### config.mk
export PLATFORM = ihp-sg13g2
export DESIGN_NAME = mskaes_host_ctrl
export DESIGN_NICKNAME = d
export VERILOG_FILES = /design/src/rtl/mskaes_host_ctrl.sv
export SDC_FILE = /design/constraint.sdc
export NUM_CORES = 1
export LEC_CHECK = 0
export ABC_AREA = 1
export ABC_CLOCK_PERIOD_IN_PS = 1950
export BUFFER_PORTS_ARGS = -buffer_cell sg13g2_buf_2
export CORE_AREA = 24 24 471 474
export DETAILED_ROUTE_END_ITERATION = 12
export DIE_AREA = 0 0 495 498
export GPL_TIMING_DRIVEN = 0
export PLACE_DENSITY = 0.55
export SLEW_MARGIN = 20
export SYNTH_ARGS = -nofsm -noshare
export SYNTH_HDL_FRONTEND = slang
export SYNTH_SLANG_ARGS = --single-unit
### constraint.sdc
create_clock -name clk -period 1.95 [get_ports clk]
set_input_delay 0.195 -clock clk [delete_from_list [all_inputs] [get_ports clk]]
set_output_delay 0.195 -clock clk [all_outputs]
set_load 0.005 [all_outputs]
### src/rtl/mskaes_host_ctrl.sv
// Host-side controller for the masked AES-128 core: shares inputs, launches one run, recombines
// the result. Optional MSKAES_HOST_ZEROIZE_EN clears share/result registers once consumed.
module mskaes_host_ctrl #(
    parameter int unsigned d       = 2,
    parameter int unsigned TIMEOUT = 1023
) (
    input  logic                   clk,
    input  logic                   nrst,
    input  logic                   in_valid,
    output logic                   in_ready,
    input  logic [127:0]           in_plaintext,
    input  logic [127:0]           in_key,
    input  logic [256*(d-1)-1:0]   rnd_share,
    output logic                   core_valid_in,
    input  logic                   core_ready,
    output logic [128*d-1:0]       core_sh_plaintext,
    output logic [128*d-1:0]       core_sh_key,
    input  logic                   core_cipher_valid,
    input  logic [128*d-1:0]       core_sh_ciphertext,
    output logic                   out_valid,
    input  logic                   out_ready,
    output logic [127:0]           out_ciphertext,
    output logic [15:0]            out_cycles,
    output logic                   out_timeout
);

    localparam logic [1:0] StIdle   = 2'd0;
    localparam logic [1:0] StIssue  = 2'd1;
    localparam logic [1:0] StWait   = 2'd2;
    localparam logic [1:0] StOutput = 2'd3;

    localparam int unsigned Dm1        = d - 1;
    localparam logic [15:0] TimeoutVal = 16'(TIMEOUT);

    logic [1:0]         state_q, state_d;
    logic [128*d-1:0]   sh_pt_q, sh_pt_d, sh_key_q, sh_key_d;
    logic [128*d-1:0]   sh_pt, sh_key;
    logic [15:0]        cnt_q, cnt_d;
    logic [127:0]       ct_q, ct_d, ct_rec;
    logic [15:0]        cyc_q, cyc_d;
    logic               to_q, to_d;
    logic               acc_pt, acc_key;

    // Bit i share j sits at d*i+j; the last share absorbs the data bit.
    always_comb begin
        sh_pt   = '0;
        sh_key  = '0;
        acc_pt  = 1'b0;
        acc_key = 1'b0;
        for (int unsigned i = 0; i < 128; i++) begin
            acc_pt  = in_plaintext[i];
            acc_key = in_key[i];
            for (int unsigned j = 0; j < Dm1; j++) begin
                sh_pt[d*i+j]  = rnd_share[i*Dm1+j];
                sh_key[d*i+j] = rnd_share[128*Dm1+i*Dm1+j];
                acc_pt        = acc_pt ^ rnd_share[i*Dm1+j];
                acc_key       = acc_key ^ rnd_share[128*Dm1+i*Dm1+j];
            end
            sh_pt[d*i+Dm1]  = acc_pt;
            sh_key[d*i+Dm1] = acc_key;
        end
    end

    always_comb begin
        ct_rec = '0;
        for (int unsigned i = 0; i < 128; i++) begin
            ct_rec[i] = ^core_sh_ciphertext[d*i +: d];
        end
    end

    always_comb begin
        state_d  = state_q;
        sh_pt_d  = sh_pt_q;
        sh_key_d = sh_key_q;
        cnt_d    = cnt_q;
        ct_d     = ct_q;
        cyc_d    = cyc_q;
        to_d     = to_q;
        case (state_q)
            StIdle: begin
                if (in_valid) begin
                    sh_pt_d  = sh_pt;
                    sh_key_d = sh_key;
                    state_d  = StIssue;
                end
            end
            StIssue: begin
                if (core_ready) begin
                    cnt_d   = 16'd1;
                    state_d = StWait;
`ifdef MSKAES_HOST_ZEROIZE_EN
                    sh_pt_d  = '0;
                    sh_key_d = '0;
`endif
                end
            end
            StWait: begin
                cnt_d = (cnt_q == 16'hffff) ? cnt_q : cnt_q + 16'd1;
                // A result arriving on the timeout cycle still counts as a valid run.
                if (core_cipher_valid) begin
                    ct_d    = ct_rec;
                    cyc_d   = cnt_q;
                    to_d    = 1'b0;
                    state_d = StOutput;
                end else if (cnt_q == TimeoutVal) begin
                    ct_d    = '0;
                    cyc_d   = TimeoutVal;
                    to_d    = 1'b1;
                    state_d = StOutput;
                end
            end
            StOutput: begin
                if (out_ready) begin
                    state_d = StIdle;
`ifdef MSKAES_HOST_ZEROIZE_EN
                    ct_d  = '0;
                    cyc_d = '0;
`endif
                end
            end
            default: state_d = StIdle;
        endcase
    end

    always_ff @(posedge clk or negedge nrst) begin
        if (!nrst) begin
            state_q  <= StIdle;
            sh_pt_q  <= '0;
            sh_key_q <= '0;
            cnt_q    <= '0;
            ct_q     <= '0;
            cyc_q    <= '0;
            to_q     <= 1'b0;
        end else begin
            state_q  <= state_d;
            sh_pt_q  <= sh_pt_d;
            sh_key_q <= sh_key_d;
            cnt_q    <= cnt_d;
            ct_q     <= ct_d;
            cyc_q    <= cyc_d;
            to_q     <= to_d;
        end
    end

    assign in_ready          = (state_q == StIdle);
    assign core_valid_in     = (state_q == StIssue) && core_ready;
    assign out_valid         = (state_q == StOutput);
    assign core_sh_plaintext = sh_pt_q;
    assign core_sh_key       = sh_key_q;
    assign out_ciphertext    = ct_q;
    assign out_cycles        = cyc_q;
    assign out_timeout       = to_q;

endmodule
==> impl_metrics.env, run 1 <==
export IMPL_fin_worst_skew_ps=9.69
export IMPL_yosys_register_bits=675
export IMPL_grt_antenna_before_repair=32
export IMPL_cpPeakStageDelay_ps=190
export IMPL_timing_final_crit_share_pct=96.4
export IMPL_hold_depth=3
export IMPL_cts_root_buffer="buf_16"
export IMPL_synthToLayoutAreaGrowth_pct=56.0
export IMPL_routed_wl_mm=252
export IMPL_fp_dieH_um=498
export IMPL_clk_insertion_delay_late_ps=350
export IMPL_die_width_um=495
export IMPL_reg2regPathDepth=17
export IMPL_utilization_pct=41.1
export IMPL_violations="max-fanout violations"
export IMPL_finalSetupTns_ps=0
export IMPL_leakage_uw=8.10
export IMPL_hold_path_class="input port to register"
export IMPL_start_kind="register"
export IMPL_multiInputGateArea_mm2=0.0176
export IMPL_p_switching_uw=16200
export IMPL_drv_fanout=1
export IMPL_combPwrFrac_pct=28.7
export IMPL_grt_pass1_wl_mm=322
export IMPL_final_nets=5497
export IMPL_post_route_min_period_ps=1880
export IMPL_clock_sinks=675
export IMPL_vias=28500
export IMPL_syn_inst=2380
export IMPL_dp_hpwl_mm=214
export IMPL_drive_gt1_share_pct=34.7
export IMPL_initial_core_util_pct=26.3
export IMPL_worst_slew_pin_slew_ps=378
export IMPL_core_area_mm2=0.199
export IMPL_synth_distinct_cells=23
export IMPL_maxCapViolations=0
export IMPL_ant_nets=0
export IMPL_taps=0
export IMPL_regToRegSetupSlack_ps=70
export IMPL_status="finished with violations"
export IMPL_critPathKind="register to register"
export IMPL_cts_buffers=102
export IMPL_drtIter0Drc=2207
export IMPL_grt_ovfl_total=0
export IMPL_grt_pass1_vias=29700
export IMPL_portBuffers=1433
export IMPL_slowest_stage="dfrbpq_2"
export IMPL_clk_pin_slew_ps=30
export IMPL_yosysWarnings=1
export IMPL_power_density_mw_per_mm2=741
export IMPL_grt_max_degree=17
export IMPL_critical_path_required_ps=2180
export IMPL_firstDrtPassIters=5
export IMPL_pwr_share_seq_pct=49.9
export IMPL_vias_per_cell=6.01
export IMPL_total_power_uw=60700
export IMPL_fillers=11900
export IMPL_synth_avg_cell_area_um2=22.1
export IMPL_wire_per_inst_um=53.2
export IMPL_clkPwrFrac_pct=21.5
export IMPL_cts_tree="built"
export IMPL_slew_headroom_pct=84.9
export IMPL_rows=118
export IMPL_routabilityCongestion=0.694
export IMPL_grt_usage_pct=12.7
export IMPL_dieArea_mm2=0.247
export IMPL_drc_errors=0
export IMPL_p_int_uw=44500
export IMPL_cp_cell_sequence="nand2_2, nor3_2, nand4_1, buf_4, nor3_2, inv_2, nor2_2, inv_2, o21ai_1, buf_1, nand2_2, buf_8, buf_16, buf_16, buf_2, nand2_1, o21ai_1"
export IMPL_sequential_cell_area_mm2=0.0331
export IMPL_slew_viol_final=0
export IMPL_ioPinCount=1434
export IMPL_finalHoldViolations=0
export IMPL_switching_share_pct=26.7
export IMPL_peakVddDrop_v=0.0222
export IMPL_end_kind="register"
export IMPL_finalSetupViolCount=0
export IMPL_h_tree_depth=4
export IMPL_syn_nets=3154
export IMPL_critical_path_max_fanout=8
export IMPL_hold_slack_ps=60.3
export IMPL_arrival_ps=2110
export IMPL_fmax_mhz=532
export IMPL_cts_buffer_depth=3
export IMPL_synth_area_mm2=0.0525
export IMPL_synth_seq_area_share_pct=63.0
[stage by stage]
step / setup slack (ps) / instances / area [um^2]
global placement: -7610 / 3813 / 65500
floorplan: 477 / 2380 / 52500
CTS: 0.611 / 4716 / 81400
detailed placement: -651 / 4047 / 67200
finish: 69.4 / 4741 / 81900
global route: -30.2 / 4738 / 81900
[flip-flops by register name, indices dropped and copies added, names as in the netlist]
register,count
cnt_q,16
out_cycles,16
state_q,2
out_timeout,1
out_ciphertext,128
core_sh_plaintext,256
core_sh_key,256
[what timing repair did]
item | 4_1_cts | 5_1_grt
gates resized for setup | 36 | 50
gates cloned | 0 | 0
setup buffers | 12 | 13
pin swaps | 3 | 8
hold buffers | 543 | 10
endpoints found under the hold margin | 459 | 9
setup endpoints to repair | 374 | 285
[layout make-up]
cell class | instances | area share (%)
clock inverter | 1 | 0.00886
buffer | 129 | 1.92
sequential | 675 | 40.4
multi-input combinational | 1529 | 21.5
antenna | 7 | 0.0465
timing repair buffer | 2242 | 29.6
clock buffer | 114 | 6.29
inverter | 44 | 0.301
[power groups by stage]
stage | Sequential (uW) | Combinational (uW) | Clock, uW
finish | 30300 | 17400 | 13000
global placement | 30900 | 15900 | 0
floorplan | 29800 | 5700 | 0
detailed placement | 30300 | 16300 | 0
CTS | 30200 | 17300 | 13000
global route | 30700 | 18700 | 13500
[path summary, 6_finish.rpt]
kind | start | to
setup / recovery | cnt_q[1] | out_ciphertext[48]
hold / removal | core_sh_ciphertext[129] | out_ciphertext[64]
setup reg to reg | cnt_q[1] | out_ciphertext[48]
hold reg to reg | core_sh_key[133] | core_sh_key[133]
max in group asynchronous | nrst | out_ciphertext[100]
min in group asynchronous | nrst | core_sh_key[108]
[cell usage in the layout (no fill, tap or decap), types with 40 or more instances in the layout]
cell type,count
dfrbpq_1,673
inv_1,40
buf_16,131
xnor2_1,385
buf_2,1472
dlygate4sd3_1,553
o21ai_1,394
nand2_1,424
buf_1,307
mux2_1,256
[synth_stat cells]
cell type	count	area share (%)
a21oi_1	8	0.14
a22oi_1	10	0.21
buf_1	100	1.4
buf_16	15	1.3
buf_2	11	0.19
buf_4	2	0.055
buf_8	4	0.18
dfrbpq_1	675	63
inv_1	42	0.44
inv_2	2	0.028
mux2_1	256	8.8
nand2_1	428	5.9
nand2_2	2	0.041
nand2b_1	1	0.017
nand3_1	30	0.52
nand4_1	2	0.041
nor2_1	7	0.097
nor2_2	1	0.021
nor3_1	1	0.017
nor3_2	3	0.093
nor4_1	1	0.021
o21ai_1	394	6.8
xnor2_1	385	11
[worst max-delay path: cells and delay by family, from the launching register on]
kind,cells,cell delay (ps)
AO/OA/AOI/OAI,2,160
flip-flops,1,190
AND/OR/NAND/NOR,7,660
buffers and inverters,8,760
[layer usage]
layer / track usage, % / vias to the layer above / wire [um]
Metal5: 0.0260 / - / 456
Metal4: 0.648 / 54 / 9390
Metal3: 20.7 / 1001 / 114000
Metal2: 30.1 / 14300 / 128000
Metal1: - / 13200 / -
[kinds of logic after synthesis]
family	after synthesis	synth area share (%)
AOI/OAI and AO/OA	412	7.15
xor gates and xnor gates	385	10.6
muxes	256	8.85
buffers and inverters	176	3.57
DFF	675	63.0
and+or+nand+nor	476	6.79
Power figures use the tool's default switching activity.
==> run 2: changes to the inputs <==
ABC_AREA = default   (was 1)
CORE_AREA = 24 24 460 463   (was 24 24 471 474)
DIE_AREA = 0 0 484 487   (was 0 0 495 498)
PLACE_DENSITY = 0.58   (was 0.55)
==> run 2 against run 1 <==
- the flow still finishes with violations (max-fanout violations)
- first-iteration DRC count fell by 11%
- via count rose by 2.5%
- worst setup slack improved by 15 ps
- sequential share of layout area fell by 0.78 points
- fmax rose by 0.81%
- sequential power barely moved
- synthesized cell count rose by 0.29%
- cell count rose by 1.8%
- flip-flop and latch count did not move
- synthesized area rose by 1.0%
- design area rose by 2.0%
- critical path type is now input port to async pin
- largest cell class unchanged
- largest power group unchanged
==> impl_metrics.env, run 2 <==
export IMPL_vias=29200
export IMPL_mostFrequentLayoutCell="buf_2"
export IMPL_clkPwrFrac_pct=21.5
export IMPL_post_route_min_period_ps=1870
export IMPL_slew_viol_final=0
export IMPL_start_kind="input port"
export IMPL_layout_common_cells="1,539 x buf_2, 675 x dfrbpq_1, 638 x dlygate4sd3_1"
export IMPL_status="finished with violations"
export IMPL_synthToLayoutAreaGrowth_pct=57.5
export IMPL_grt_ovfl_total=0
export IMPL_synth_ff_type="dfrbpq_1"
export IMPL_violations="max-fanout violations"
export IMPL_cp_cell_sequence="buf_2, buf_1, buf_1, buf_1, buf_1, buf_1, buf_1"
export IMPL_critical_path_required_ps=2120
export IMPL_fmax_mhz=536
export IMPL_taps=0
export IMPL_timing_final_crit_share_pct=95.7
export IMPL_grt_usage_pct=13.1
export IMPL_grt_pass1_wl_mm=322
export IMPL_die_width_um=484
export IMPL_grt_max_degree=17
export IMPL_cts_buffers=102
export IMPL_rows=115
export IMPL_drive_gt1_share_pct=35.6
export IMPL_synth_common_cells="675 x dfrbpq_1, 384 x xnor2_1, 277 x o21ai_1, 273 x a21oi_1, 268 x nor2_1"
export IMPL_cts_tree="built"
export IMPL_placedCellCount=4064
export IMPL_yosys_register_bits=675
export IMPL_synth_seq_area_share_pct=62.4
export IMPL_pre_cts_slack_ps=-421
export IMPL_slowest_stage="buf_1"
export IMPL_grt_pass1_vias=30300
export IMPL_routabilityCongestion=0.702
export IMPL_cts_buffer_depth=3
export IMPL_p_int_uw=44400
export IMPL_finalSetupViolCount=0
export IMPL_synth_top_area_share_pct=62.4
export IMPL_wire_per_inst_um=51.7
export IMPL_cpPeakStageDelay_ps=470
export IMPL_fp_dieH_um=487
export IMPL_leakage_uw=7.43
export IMPL_worst_slew_pin_slew_ps=614
export IMPL_total_power_uw=60500
export IMPL_critical_path_max_fanout=16
export IMPL_cpMostUsedCell="buf_1"
export IMPL_dp_hpwl_mm=208
export IMPL_synth_area_leader_cell="dfrbpq_1"
export IMPL_yosysWarnings=1
export IMPL_dieArea_mm2=0.236
export IMPL_routed_wl_mm=250
export IMPL_rsz0062_at_grt="no"
export IMPL_cts_root_buffer="buf_16"
export IMPL_layout_setup_ws_ps=84.5
export IMPL_core_area_mm2=0.189
export IMPL_syn_inst=2387
export IMPL_clk_insertion_delay_late_ps=370
export IMPL_peakVddDrop_v=0.0108
export IMPL_synth_avg_cell_area_um2=22.2
export IMPL_finalHoldViolations=0
export IMPL_critPathKind="input port to async pin"
export IMPL_hold_depth=2
export IMPL_maxCapViolations=0
export IMPL_grt_antenna_before_repair=16
export IMPL_syn_nets=3161
export IMPL_portBuffers=1433
export IMPL_synth_most_common_cell="dfrbpq_1"
export IMPL_arrival_ps=2040
export IMPL_end_kind="async pin"
export IMPL_synth_distinct_cells=29
export IMPL_initial_core_util_pct=28.0
export IMPL_synthTopCellsByArea="dfrbpq_1 62%, xnor2_1 11%, mux2_1 8.8%, o21ai_1 4.7%, a21oi_1 4.7%"
export IMPL_hold_path_class="input port to register"
export IMPL_fin_worst_skew_ps=23.0
export IMPL_vias_per_cell=6.05
export IMPL_final_nets=5579
export IMPL_pwr_share_seq_pct=49.8
export IMPL_firstDrtPassIters=6
export IMPL_clock_sinks=675
export IMPL_combPwrFrac_pct=28.7
export IMPL_slew_headroom_pct=75.5
export IMPL_drc_errors=0
export IMPL_drtIter0Drc=1973
export IMPL_clk_pin_slew_ps=20
export IMPL_reg2regPathDepth=14
export IMPL_ant_nets=0
export IMPL_instances_no_fill=4828
export IMPL_ioPinCount=1434
export IMPL_finalSetupTns_ps=0
export IMPL_synth_area_mm2=0.0530
export IMPL_h_tree_depth=4
export IMPL_drv_fanout=2
export IMPL_p_switching_uw=16100
export IMPL_switching_share_pct=26.6
export IMPL_power_density_mw_per_mm2=725
-- run 2: area by class of cell --
| cell class | instances | area [um^2] |
|---|---|---|
| timing repair buffer | 2314 | 25200 |
| sequential | 675 | 33100 |
| antenna | 13 | 70.8 |
| buffer | 161 | 1910 |
| multi-input combinational | 1529 | 17900 |
| clock buffer | 114 | 5170 |
| fill | 10900 | 106000 |
| inverter | 22 | 120 |
-- run 2: cells by family after synthesis --
kind of cell           count (synthesis)  synth area share [%]
AO/OA/AOI/OAI                        571                  9.89
AND/OR/NAND/NOR                      317                  4.60
XOR/XNOR                             384                  10.5
flip-flops                           675                  62.4
multiplexers                         257                  8.80
buffers and inverters                183                  3.83
-- run 2: worst max-delay path, delay by kind of cell --
family                 cells  cell delay, ps
buffers and inverters      7            1840
-- run 2: final timing paths --
kind,end,start,slack (ps)
hold reg to reg,out_timeout,out_timeout,290
min in group asynchronous,out_ciphertext[4],nrst,800
hold / removal,core_sh_key[136],rnd_share[196],60
setup reg to reg,out_ciphertext[119],cnt_q[0],90
setup / recovery,core_sh_key[215],nrst,80
max in group clk,out_ciphertext[119],cnt_q[0],90
-- run 2: metal layers --
| layer | wire length (um) | track usage [%] |
|---|---|---|
| Metal4 | 9740 | 0.621 |
| Metal5 | 1390 | 0.197 |
| Metal2 | 117000 | 29.0 |
| Metal3 | 122000 | 23.3 |
-- run 2: what timing repair did --
action / CTS / global route
hold buffers: 632 / 6
endpoints found under the hold margin: 500 / 6
resized for setup: 10 / 13
pin swaps: 0 / 0
setup buffers: 0 / 0
setup endpoints to repair: 80 / 149
-- run 2: stage by stage --
step / cell area [um^2] / hold WS (ps) / util [%]
3_5_place_dp: 67800 / 278 / 35.8
5_1_grt: 83400 / 0.399 / 44.0
4_1_cts: 83300 / 0.386 / 44.0
3_3_place_gp: 66000 / 276 / 34.8
2_1_floorplan: 53000 / 269 / -
6_report: 83500 / 63.4 / 44.1
-- run 2: power by group through the flow --
stage	sequential, uW	clock [uW]	combinational [uW]
floorplan	29600	0	5640
global placement	30700	0	15700
detailed placement	30100	0	16200
CTS	30000	13000	17200
global route	30500	13500	18600
finish	30200	13000	17400
==> run 3: changes to the inputs <==
CORE_AREA = 20 20 469 472   (was 24 24 460 463)
DIE_AREA = 0 0 489 492   (was 0 0 484 487)
PLACE_DENSITY = 0.55   (was 0.58)
==> run 3 against run 2 <==
- the flow still finishes with violations (max-fanout violations)
- design area up 1.9%
- clock skew up 31 ps
- global-route usage down 0.53 points
- combinational power about the same
- clock-buffer cell count unchanged
- register-to-register slack about the same
- critical path depth unchanged
- utilization down 1.5 points
- wire length down 0.74%
- flip-flop and latch count unchanged
- sequential power about the same
- critical endpoint is now core_sh_key[66]
- largest power group unchanged
==> impl_metrics.env, run 3 (synthesis gave the netlist of run 2 again) <==
export IMPL_hold_slack_ps=84.0
export IMPL_critical_path_required_ps=2100
export IMPL_rows=118
export IMPL_dp_hpwl_mm=206
export IMPL_grt_usage_pct=12.6
export IMPL_rsz0062_at_grt="no"
export IMPL_grt_max_degree=17
export IMPL_post_route_min_period_ps=1850
export IMPL_finalSetupViolCount=0
export IMPL_routed_wl_mm=248
export IMPL_fin_worst_skew_ps=54.0
export IMPL_drtIter0Drc=2298
export IMPL_p_switching_uw=16000
export IMPL_hold_path_class="input port to register"
export IMPL_wire_per_inst_um=50.3
export IMPL_portBuffers=1433
export IMPL_metal3WireLength_mm=117
export IMPL_drive_gt1_share_pct=35.0
export IMPL_worstReg2RegStart="cnt_q[0]"
export IMPL_maxCapViolations=0
export IMPL_hold_depth=2
export IMPL_power_density_mw_per_mm2=711
export IMPL_critPathBufInv=7
export IMPL_initial_core_util_pct=26.5
export IMPL_end_kind="async pin"
export IMPL_grt_ovfl_total=0
export IMPL_total_power_uw=60600
export IMPL_ant_nets=0
export IMPL_slowest_stage="buf_1"
export IMPL_metal4_length_mm=10.7
export IMPL_core_area_mm2=0.200
export IMPL_leakage_uw=8.01
export IMPL_start_kind="input port"
export IMPL_clkPwrFrac_pct=21.5
export IMPL_p_int_uw=44500
export IMPL_arrival_ps=2000
export IMPL_switching_share_pct=26.5
export IMPL_worst_slew_pin_slew_ps=408
export IMPL_finalHoldViolations=0
export IMPL_layout_common_cells="1,536 x buf_2, 728 x dlygate4sd3_1, 675 x dfrbpq_1"
export IMPL_clk_insertion_delay_late_ps=390
export IMPL_cpMostUsedCell="buf_1"
export IMPL_crit_family="buffers and inverters"
export IMPL_drv_fanout=1
export IMPL_grt_pass1_wl_mm=319
export IMPL_reg2regPathDepth=13
export IMPL_r2r_end="out_ciphertext[42]"
export IMPL_synthToLayoutAreaGrowth_pct=60.5
export IMPL_peakVddDrop_v=0.00967
export IMPL_combPwrFrac_pct=28.8
export IMPL_critPathKind="input port to async pin"
export IMPL_cts_tree="built"
export IMPL_cp_cell_sequence="buf_2, buf_1, buf_1, buf_1, buf_1, buf_1, buf_1"
export IMPL_routabilityCongestion=0.640
export IMPL_taps=0
export IMPL_min_to="core_sh_key[94]"
export IMPL_clock_sinks=675
export IMPL_h_tree_depth=4
export IMPL_drt_metal2_wl_mm=120
export IMPL_grt_pass1_vias=30300
export IMPL_cts_buffers=102
export IMPL_vias=29700
export IMPL_firstDrtPassIters=5
export IMPL_fp_dieH_um=492
export IMPL_dieArea_mm2=0.241
export IMPL_violations="max-fanout violations"
export IMPL_hp_start="rnd_share[175]"
export IMPL_cts_buffer_depth=3
export IMPL_timing_final_crit_share_pct=95.0
export IMPL_critical_path_max_fanout=8
export IMPL_fmax_mhz=540
export IMPL_cpPeakStageDelay_ps=330
export IMPL_status="finished with violations"
export IMPL_pwr_share_seq_pct=49.7
export IMPL_cts_root_buffer="buf_16"
export IMPL_vias_per_cell=6.03
export IMPL_grt_antenna_before_repair=41
export IMPL_final_nets=5674
export IMPL_slew_viol_final=0
export IMPL_ioPinCount=1434
export IMPL_regToRegSetupSlack_ps=100
export IMPL_mostFrequentLayoutCell="buf_2"
export IMPL_slew_headroom_pct=83.7
export IMPL_die_width_um=489
export IMPL_drc_errors=0
export IMPL_clk_pin_slew_ps=20
export IMPL_top_layer_used="Metal5"
## run 3: timing repair
item	in CTS	in global routing
gates resized for setup	30	12
hold buffers	634	94
hold endpoints to repair	540	79
setup endpoints to repair	273	111
setup buffers	0	0
## run 3: worst max path at each step
stage / startpoint / endpoint / slack, ps / depth (start not counted)
floorplan: cnt_q[0] / out_cycles[0] / 590 / 11
global placement: nrst / core_sh_plaintext[64] / -7860 / 1
detailed placement: state_q[1] / core_sh_key[128] / -560 / 10
CTS: state_q[1] / core_sh_key[70] / 6 / 11
global route: state_q[1] / out_ciphertext[125] / 8 / 11
finish: nrst / core_sh_key[66] / 100 / 7
## run 3: layout make-up
class | instances | area (um^2)
multi-input cells | 1529 | 17900
diodes | 17 | 92.5
plain buffers | 161 | 1930
clock buffers | 114 | 5170
repair buffers | 2409 | 26800
fillers | 11700 | 115000
flip-flops and latches | 675 | 33100
inverters | 22 | 120
## run 3: power groups by stage
stage | Sequential [uW] | Combinational (uW) | Clock, uW
2_1_floorplan | 29600 | 5640 | 0
3_3_place_gp | 30700 | 15600 | 0
3_5_place_dp | 30000 | 16100 | 0
4_1_cts | 30000 | 17200 | 13000
5_1_grt | 30500 | 18700 | 13500
6_report | 30100 | 17400 | 13000
## run 3: stage by stage
step / util [%] / cell area, um^2 / worst slack [ps] / cells / TNS (ps)
6_report: 42.5 / 85100 / 96.9 / 4927 / 0
3_3_place_gp: 33.0 / 66000 / -7860 / 3820 / -4748420
5_1_grt: 42.5 / 85100 / 7.78 / 4926 / 0
2_1_floorplan: - / 53000 / 594 / 2387 / 0
4_1_cts: 41.7 / 83400 / 6.08 / 4816 / 0
3_5_place_dp: 33.9 / 67800 / -562 / 4068 / -55880
## run 3: per-layer routing
| metal | track usage (%) | up-vias |
|---|---|---|
| Metal1 | - | 13700 |
| Metal2 | 28.7 | 14900 |
| Metal3 | 21.7 | 1103 |
| Metal4 | 0.667 | 56 |
| Metal5 | 0.0226 | - |
## run 3: worst register-to-register path, stage delays in order, from the launching register on
cell	delay, ps
dfrbpq_1	190
buf_8	70
buf_2	110
and4_1	200
buf_8	90
and4_1	200
buf_8	110
a21oi_2	60
buf_8	100
buf_8	110
buf_8	90
buf_1	150
o21ai_1	180
o21ai_1	100
